### src/rtl/br_update_queue.sv
// br_update_queue: in-order branch-update buffer that splits same-bank pairs across cycles; define BR_UPDATE_QUEUE_BYPASS_EN for same-cycle bypass when empty
module br_update_queue #(
  parameter int ENTRY_NUM = 8,
  parameter int ADDR_WIDTH = 32,
  parameter int INSN_SHIFT = 2,
  parameter int IDX_BITS = 8,
  parameter int BANK_BITS = 1,
  parameter int PREV_WIDTH = 40
) (
  input  logic clk,
  input  logic rst,
  input  logic [1:0] in_valid,
  input  logic [1:0][ADDR_WIDTH-1:0] in_addr,
  input  logic [1:0] in_taken,
  input  logic [1:0] in_mispred,
  input  logic [1:0] in_is_cond,
  input  logic [1:0][PREV_WIDTH-1:0] in_prev,
  output logic in_ready,
  output logic [1:0] out_valid,
  output logic [1:0][ADDR_WIDTH-1:0] out_addr,
  output logic [1:0] out_taken,
  output logic [1:0] out_mispred,
  output logic [1:0] out_is_cond,
  output logic [1:0][PREV_WIDTH-1:0] out_prev,
  output logic [$clog2(ENTRY_NUM):0] count,
  output logic [15:0] drop_cnt
);
  localparam int PW = $clog2(ENTRY_NUM);
  localparam int EW = PREV_WIDTH + ADDR_WIDTH + 3;
  logic [EW-1:0] mem [ENTRY_NUM];
  logic [PW:0] head, tail, nin, nout, nst, count_next;
  logic [PW-1:0] h1, t1;
  logic [EW-1:0] in_e0, in_e1, e0, e1, o0, o1, s0;
  logic [1:0] acc, ndrop;
  logic [16:0] drop_sum;
  logic byp;
  function automatic logic clash(input logic [ADDR_WIDTH-1:0] a, input logic [ADDR_WIDTH-1:0] b);
    return a[INSN_SHIFT +: BANK_BITS] == b[INSN_SHIFT +: BANK_BITS] || a[INSN_SHIFT +: IDX_BITS] == b[INSN_SHIFT +: IDX_BITS];
  endfunction
`ifdef BR_UPDATE_QUEUE_BYPASS_EN
  assign byp = count == '0;
`else
  assign byp = 1'b0;
`endif
  always_comb begin
    in_e0 = {in_prev[0], in_is_cond[0], in_mispred[0], in_taken[0], in_addr[0]};
    in_e1 = {in_prev[1], in_is_cond[1], in_mispred[1], in_taken[1], in_addr[1]};
    acc = in_valid & {2{in_ready}};
    e0 = acc[0] ? in_e0 : in_e1;
    e1 = in_e1;
    h1 = head[PW-1:0] + 1'b1;
    t1 = tail[PW-1:0] + 1'b1;
    o0 = byp ? e0 : mem[head[PW-1:0]];
    o1 = byp ? e1 : mem[h1];
    out_valid[0] = byp ? |acc : head != tail;
    out_valid[1] = (byp ? &acc : count > (PW+1)'(1)) && !clash(o0[ADDR_WIDTH-1:0], o1[ADDR_WIDTH-1:0]);
    nin = (PW+1)'(acc[0]) + (PW+1)'(acc[1]);
    nout = (PW+1)'(out_valid[0]) + (PW+1)'(out_valid[1]);
    nst = byp ? nin - nout : nin;
    s0 = (byp && out_valid[0]) ? e1 : e0;
    count_next = count + nin - nout;
    ndrop = in_ready ? 2'd0 : {1'b0, in_valid[0]} + {1'b0, in_valid[1]};
    drop_sum = {1'b0, drop_cnt} + {15'd0, ndrop};
    out_addr[0] = o0[ADDR_WIDTH-1:0];
    out_addr[1] = o1[ADDR_WIDTH-1:0];
    out_taken = {o1[ADDR_WIDTH], o0[ADDR_WIDTH]};
    out_mispred = {o1[ADDR_WIDTH+1], o0[ADDR_WIDTH+1]};
    out_is_cond = {o1[ADDR_WIDTH+2], o0[ADDR_WIDTH+2]};
    out_prev[0] = o0[EW-1 -: PREV_WIDTH];
    out_prev[1] = o1[EW-1 -: PREV_WIDTH];
  end
  always_ff @(posedge clk) begin
    if (rst) begin
      head <= '0;
      tail <= '0;
      count <= '0;
      in_ready <= 1'b1;
      drop_cnt <= '0;
    end else begin
      head <= head + (byp ? '0 : nout);
      tail <= tail + nst;
      count <= count_next;
      in_ready <= count_next <= (PW+1)'(ENTRY_NUM - 2);
      drop_cnt <= drop_sum[16] ? 16'hFFFF : drop_sum[15:0];
    end
  end
  always_ff @(posedge clk) begin
    if (nst != '0) mem[tail[PW-1:0]] <= s0;
    if (nst == (PW+1)'(2)) mem[t1] <= e1;
  end
endmodule

### config.mk
export PLATFORM = asap7
export DESIGN_NAME = br_update_queue
export DESIGN_NICKNAME = d
export VERILOG_FILES = /design/src/rtl/br_update_queue.sv
export SDC_FILE = /design/constraint.sdc
export NUM_CORES = 1
export LEC_CHECK = 0
export BUFFER_PORTS_ARGS = -buffer_cell BUFx2_ASAP7_75t_R
export CAP_MARGIN = 20
export CORE_ASPECT_RATIO = 1.25
export CORE_MARGIN = 0.75
export CORE_UTILIZATION = 42
export CORNER = BC
export CTS_BUF_LIST = BUFx8_ASAP7_75t_R
export DETAILED_ROUTE_END_ITERATION = 10
export PLACE_DENSITY_LB_ADDON = 0.12
export SLEW_MARGIN = 15
export SYNTH_ARGS = -nofsm -noshare
export SYNTH_HDL_FRONTEND = slang
export SYNTH_SLANG_ARGS = --single-unit
### constraint.sdc
# times in ps, capacitances in fF
create_clock -name clk -period 511 [get_ports clk]
set_input_delay 51.1 -clock clk [delete_from_list [all_inputs] [get_ports clk]]
set_output_delay 51.1 -clock clk [all_outputs]
set_load 1 [all_outputs]
==> summary.md, run 1 <==
| Metric | Value |
|---|---|
| First DRT Iteration DRCs | `1682` |
| Kind of cell adding the most delay to the critical path | `buffers and inverters` |
| Global route overflow | `0` |
| Buf/Inv on CP | `3` |
| Worst-Margin Slew | `307 ps` |
| Most common cell after layout, fill and taps aside | `DFFHQNx1` |
| Tmin final | `527 ps` |
| Post-Syn Area | `544 sq um` |
| Diode count | `0` |
| Peak VDD IR | `7.29 mV` |
| Critical Path, Cell by Cell | `INVx4 -> BUFx8 -> OA211x2 -> OR3x1 -> OA21x2 -> BUFx2` |
| Syn nets | `4569` |
| R2r endpoint | `in_ready$_SDFF_PP1_` |
| Vias | `45867` |
| Initial Util | `42.4%` |
| CP max FO | `181` |
| Hold/Removal Path Class | `input pin to flip-flop` |
| Filler instances | `6793` |
| R2R depth | `14` |
| M2 wire length | `6530 microns` |
| Synth warn | `1` |
| WL M3 | `8600 microns` |
| Leakage | `348 nW` |
| Reg-to-reg slack, setup | `47 ps` |
| Relative slew slack | `4.22%` |
| Drt wl/cell | `3.49 microns` |
| Final setup margin | `-15.7 ps` |
| CP required | `460 ps` |
| Number of cells on the critical path | `6` |
| Placed insts | `4763` |
| Vias per inst | `9.07` |
| Placed wire-length estimate | `10200 microns` |
| #FFs+latches synth | `629` |
| Max-cap viol count | `0` |
| Slowest-stage cell, CP | `OA211x2` |
| Period utilization | `103%` |
| RSZ-0062 raised after global routing | `false` |
| RR Startpoint | `head[1]$_SDFF_PP0_` |
| WL final | `17600 microns` |
| Status | `finished with violations` |
| CTS buffer count | `78` |
| Worst Setup EP | `out_addr[18]` |
| Nature of the critical path endpoint | `output pin` |
| Rows | `148` |
| Cell count after synthesis | `4410` |
| Die width | `33.7 microns` |
| Nets | `4793` |
| Final Slew Violations | `0` |
| Die Area | `0.00141 sq mm` |
| Clk buf depth | `3` |
| First-pass GRT wire length | `25000 microns` |
| I/O pin count | `327` |
| Fin Setup TNS | `-564 ps` |
| Share of post-route cells with drive strength above 1 | `30.6%` |
| Finished Core Util | `45.9%` |
| Iteration count of the initial detailed-routing pass | `5` |
| GRT Overall Usage | `14.4%` |
| Final setup vio count | `55` |
| Max incr delay on CP | `83 ps` |
| Pwr dens | `21600 mW/mm^2` |
| Clock Tree Root | `BUFx8` |
| M4 Wirelength | `2150 microns` |
| Final cell count without fillers | `5059` |
| Unique masters post-synth | `37` |
| DRC Markers | `0` |
| Final Wtd Congestion | `0.563` |
| Avg Cell Area, Syn | `0.123 sq um` |
| Largest net degree at the start of global routing | `182` |
| Vias in the first global route | `39864` |
| Area Growth Syn to Fin | `8.33%` |
| H-tree depth | `3` |
| Overall Power | `12.7 mW` |
| Die Height | `41.7 microns` |
| Sequential share of the synthesized area | `33.7%` |
| Crit path launch | `head[1]$_SDFF_PP0_` |
| Most used DFF post-synth | `DFFHQNx1` |
| Clk_skew | `4.57 ps` |
| Maximum clock rate | `1900 MHz` |
| Arrival time worst endpoint | `476 ps` |
| Port Buf Inserts | `326` |
| Most frequent cells in the layout | `DFFHQNx1, NOR2x1, BUFx2, NAND2x1, INVx1` |
| Ys async rst share | `0%` |
| Clock sinks | `629` |
| Failing checks | `setup timing` |
| Pre-CTS setup slack | `49.7 ps` |
| Core Box Area | `0.00128 sq mm` |
| Worst Path Class, Setup | `flip-flop to output pin` |
| TritonCTS clock tree | `built` |
| Final Hold Viols | `0` |
| Critical path launch point type | `flip-flop` |
| Antenna Nets Post-Route | `0` |
| Clock Latency Late Sink | `74 ps` |
| Worst-path clk slew | `12 ps` |
==> power by group <==
group / switching (mW) / internal [mW]
Clock: 0.732 / 0.857
Sequential: 0.887 / 3.53
Combinational: 3.08 / 3.64
Total: 4.69 / 8.03
==> metal layers <==
metal,share of wire [%],vias to the layer above,GRT usage [%]
M3,49,3480,29.9
M5,2.0,2,2.31
M1,-,16238,-
M2,37,25769,34.1
M6,0,0,0
M4,12,378,3.61
M7,0,-,0
==> cells in the mapped netlist, types with 2 or more instances <==
cell / n / area, sq um
DFFHQNx1: 629 / 183
NOR2x1: 493 / 43.1
NAND2x1: 457 / 40.0
BUFx2: 428 / 31.2
INVx1: 414 / 18.1
OA211x2: 396 / 46.2
AO221x1: 378 / 55.1
AO21x1: 338 / 29.6
OA21x2: 219 / 22.4
OR3x1: 142 / 12.4
AOI21x1: 103 / 12.0
AND3x1: 97 / 8.49
AO22x1: 88 / 11.5
OAI22x1: 56 / 8.16
AO32x1: 37 / 4.32
AND2x2: 31 / 2.71
OA22x2: 22 / 3.21
XNOR2x2: 15 / 2.41
OA222x2: 14 / 2.45
XOR2x2: 10 / 1.60
OR2x2: 9 / 0.787
OAI21x1: 6 / 0.700
FAx1: 5 / 1.02
OR4x1: 5 / 0.510
AOI22x1: 2 / 0.292
BUFx3: 2 / 0.175
OR3x2: 2 / 0.204
OR3x4: 2 / 0.262
OR5x1: 2 / 0.233
==> state kept, by name, summed over array words and instances (netlist names) <==
| name | flops |
|---|---|
| count | 4 |
| drop_cnt | 16 |
| head | 4 |
| in_ready | 1 |
| mem | 600 |
| tail | 4 |
==> final cells by class <==
class	count	area (sq um)	share of cell area, %
clock buffers	95	16.6	2.82
clock inverters	39	2.26	0.383
inverters	415	18.3	3.10
multi-input cells	2934	311	52.8
flip-flops and latches	629	184	31.1
well taps	371	10.8	1.84
repair buffers	576	46.4	7.88
==> through the flow <==
stage / area [sq um] / hold WS, ps
2_1_floorplan: 544 / 35.1
3_3_place_gp: 558 / 36.2
3_5_place_dp: 558 / 36.6
4_1_cts: 588 / 1.94
5_1_grt: 589 / 4.93
6_report: 589 / 10.3
==> how the worst min path moves through the flow <==
stage / start / end / cells after the start
finish: rst / drop_cnt[5]$_SDFF_PP0_ / 2
global route: in_prev[65] / mem[1][60]$_DFFE_PP_ / 3
CTS: in_prev[78] / mem[1][73]$_DFFE_PP_ / 3
detailed placement: mem[3][43]$_DFFE_PP_ / mem[3][43]$_DFFE_PP_ / 1
global placement: mem[3][43]$_DFFE_PP_ / mem[3][43]$_DFFE_PP_ / 1
floorplan: mem[3][2]$_DFFE_PP_ / mem[3][2]$_DFFE_PP_ / 1
==> logic make-up after synthesis <==
kind of cell	count (synthesis)	synth area share, %
AOI/OAI and AO/OA	1663	36.2
xor gates and xnor gates	25	0.737
and+or+nand+nor	1241	20.0
buffers and inverters	847	9.18
adders and majority gates	5	0.188
DFF	629	33.7
==> what timing repair did <==
item | in CTS | in global routing
endpoints found under the setup margin | 16 | 49
gates resized for setup | 0 | 2
pin swaps | 0 | 17
setup buffers | 0 | 0
hold endpoints to repair | 450 | 0
hold buffers | 159 | 0
No activity file was read; power rests on OpenSTA's default activity.
==> run 2: changes to the inputs <==
- BUFFER_PORTS_ARGS: -buffer_cell BUFx2_ASAP7_75t_R -> unset
- DONT_BUFFER_PORTS: unset -> 1
- PLACE_DENSITY: unset -> 0.69
- PLACE_DENSITY_LB_ADDON: 0.12 -> unset
==> summary.md, run 2 (same netlist as run 1, synthesis figures left out) <==
| Metric | Value |
|---|---|
| Port Buf Inserts | `0 (-100%)` |
| Placed wire-length estimate | `9870 microns (-3.4%)` |
| Arrival time worst endpoint | `464 ps (-12 ps)` |
| Global route overflow | `0 (unchanged)` |
| Net Sw Power | `4.65 mW (-0.90%)` |
| Finished Core Util | `46.2% (+0.28 points)` |
| Max-cap viol count | `0 (unchanged)` |
| M4 Wirelength | `2730 microns (+27%)` |
| GRT Overall Usage | `13.9% (-0.49 points)` |
| Critical path launch point type | `flip-flop` |
| Rows | `148 (unchanged)` |
| TritonCTS clock tree | `built` |
| Fin Setup TNS | `-11.5 ps (+553 ps)` |
| Die width | `33.7 microns (unchanged)` |
| Max incr delay on CP | `80 ps (-3 ps)` |
| Diode count | `0 (unchanged)` |
| Kind of cell adding the most delay to the critical path | `compound AO/OA/AOI/OAI gates` |
| Pre-CTS setup slack | `65.5 ps (+15.8 ps)` |
| Relative slew slack | `4.37% (+0.16 points)` |
| Final Hold Viols | `0 (unchanged)` |
| CP max FO | `94 (-48%)` |
| Vias in the first global route | `39994 (+0.33%)` |
| Initial Util | `42.4% (unchanged)` |
| Number of flip-flops in the largest register | `600 (unchanged)` |
| Failing checks | `setup timing` |
| Antenna Nets Post-Route | `0 (unchanged)` |
| Worst-Margin Slew | `306 ps (-0.497 ps)` |
| Buf/Inv on CP | `2 (-1)` |
| Final setup margin | `-3.91 ps (+11.8 ps)` |
| WL final | `17100 microns (-3.2%)` |
| Seq pwr share | `35.1% (+0.4 points)` |
| Share of post-route cells with drive strength above 1 | `31.3% (+0.66 points)` |
| Nets | `4845 (+1.1%)` |
| Clock Tree Root | `BUFx8` |
| Worst Path Class, Setup | `flip-flop to output pin` |
| WL M3 | `8270 microns (-3.8%)` |
| Maximum clock rate | `1940 MHz (+2.3%)` |
| Post-CTS Setup Bufs | `0 (unchanged)` |
| Nature of the critical path endpoint | `output pin` |
| CP required | `460 ps (about the same)` |
| Final setup vio count | `4 (-93%)` |
| Pwr dens | `21300 mW/mm^2 (-1.5%)` |
| Overall Power | `12.6 mW (-0.87%)` |
| Largest net degree at the start of global routing | `142 (-22%)` |
| Final instance area | `593 sq um (+0.60%)` |
| Die Area | `0.00141 sq mm (unchanged)` |
| Final Wtd Congestion | `0.569 (+1.0%)` |
| Hold/Removal Path Class | `input pin to flip-flop` |
| Most common cell after layout, fill and taps aside | `DFFHQNx1` |
| Post-DP Area | `535 sq um (-4.1%)` |
| Clk buf depth | `3 (unchanged)` |
| Die Height | `41.7 microns (unchanged)` |
| Slowest-stage cell, CP | `DFFHQNx3` |
| Leakage | `351 nW (+0.91%)` |
| DRC Markers | `0 (unchanged)` |
| First-pass GRT wire length | `24300 microns (-3.0%)` |
| Clock power frac | `12.3% (-0.2 points)` |
| Peak VDD IR | `8.45 mV (+16%)` |
| Internal | `7.96 mW (-0.85%)` |
| Status | `finished with violations` |
| Sw Share | `36.9% (about the same)` |
| Comb pwr share | `52.6% (-0.2 points)` |
| Clock sinks | `629 (unchanged)` |
| Core Box Area | `0.00128 sq mm (unchanged)` |
| Drt wl/cell | `3.34 microns (-4.1%)` |
| Clock Latency Late Sink | `75 ps (about the same)` |
| First DRT Iteration DRCs | `1762 (+4.8%)` |
| Iteration count of the initial detailed-routing pass | `5 (unchanged)` |
| Critical Path, Cell by Cell | `BUFx6f -> BUFx6f -> OA211x2 -> AO21x1 -> OA21x2` |
| Biggest regs | `mem x600, drop_cnt x16` |
| Vias | `46192 (+0.71%)` |
| Top reg by flops | `mem` |
| Clk_skew | `5.38 ps (+0.813 ps)` |
| Area Growth Syn to Fin | `8.98%` |
| M2 wire length | `5540 microns (-15%)` |
| Period utilization | `101% (-2.3 points)` |
| H-tree depth | `3 (unchanged)` |
| Worst-path clk slew | `13 ps (+2 ps)` |
| Most frequent cells in the layout | `DFFHQNx1, BUFx2, NOR2x1, NAND2x1, INVx1` |
| Most used cell, CP | `BUFx6f` |
| Vias per inst | `9.04 (-0.24%)` |
| I/O pin count | `327 (unchanged)` |
| Tmin final | `515 ps (-11.8 ps)` |
| Final Slew Violations | `0 (unchanged)` |
| CTS buffer count | `76 (-2.6%)` |
run 2: cell count changes in the layout (fill, tap and decap cells not counted), moves of 2 or more:
cell,previous run,this run
INVx2,12,7
BUFx6f,36,33
BUFx8,96,94
BUFx2,485,524
BUFx3,50,66
INVx1,434,436
run 2: timing repair:
item,in CTS,in global routing
gates resized for setup,0,2
hold endpoints to repair,629,0
endpoints found under the setup margin,0,11
hold buffers,524,0
run 2: routing by layer:
layer	GRT usage (%)	vias to the layer above	share of wire, %
M3	28.8	4352	48
M4	4.48	512	16
M2	31.3	24983	32
M7	0	-	0
M5	3.16	7	3.0
M6	0	0	0.018
M1	-	16338	-
run 2: power by group through the flow:
stage	combinational [mW]	sequential (mW)	clock [mW]
after floorplan	5.36	4.36	0
after global placement	5.99	4.47	0
after detailed placement	6.02	4.47	0
after CTS	6.53	4.42	1.56
after global routing	6.88	4.47	1.62
final	6.63	4.42	1.56
run 2: final timing paths:
| kind | end | slack (ps) | startpoint | cells past startpoint |
|---|---|---|---|---|
| setup / recovery | out_prev[44] | -4 | head[0]$_SDFF_PP0_ | 5 |
| hold / removal | drop_cnt[10]$_SDFF_PP0_ | 9 | rst | 2 |
| setup reg to reg | in_ready$_SDFF_PP1_ | 54 | head[0]$_SDFF_PP0_ | 14 |
| hold reg to reg | mem[3][22]$_DFFE_PP_ | 37 | mem[3][22]$_DFFE_PP_ | 1 |
run 2: area by class of cell:
| type | instances | area (sq um) |
|---|---|---|
| clock buffers | 94 | 16.4 |
| clock inverters | 34 | 1.69 |
| fillers | 6404 | 691 |
| inverters | 415 | 18.3 |
| multi-input cells | 2934 | 311 |
| flip-flops and latches | 629 | 184 |
| well taps | 371 | 10.8 |
| repair buffers | 630 | 50.8 |
run 2: stage by stage:
step / cells / hold WS [ps]
global route: 5107 / 3.38
finish: 5107 / 8.76
CTS: 5101 / 0.354
detailed placement: 4449 / 36.3
global placement: 4449 / 36.2
floorplan: 4410 / 35.1
run 2: worst register-to-register path, stage delays in order, from the launching register on:
cell	delay, ps
DFFHQNx3	80
INVx3	49
AND3x1	30
AOI211x1	9
OR5x1	39
NAND2x1	29
NAND2x1	14
FAx1	62
FAx1	38
INVx1	11
AND3x1	14
AO21x1	17
XNOR2x2	20
OR2x2	14
OA31x2	21
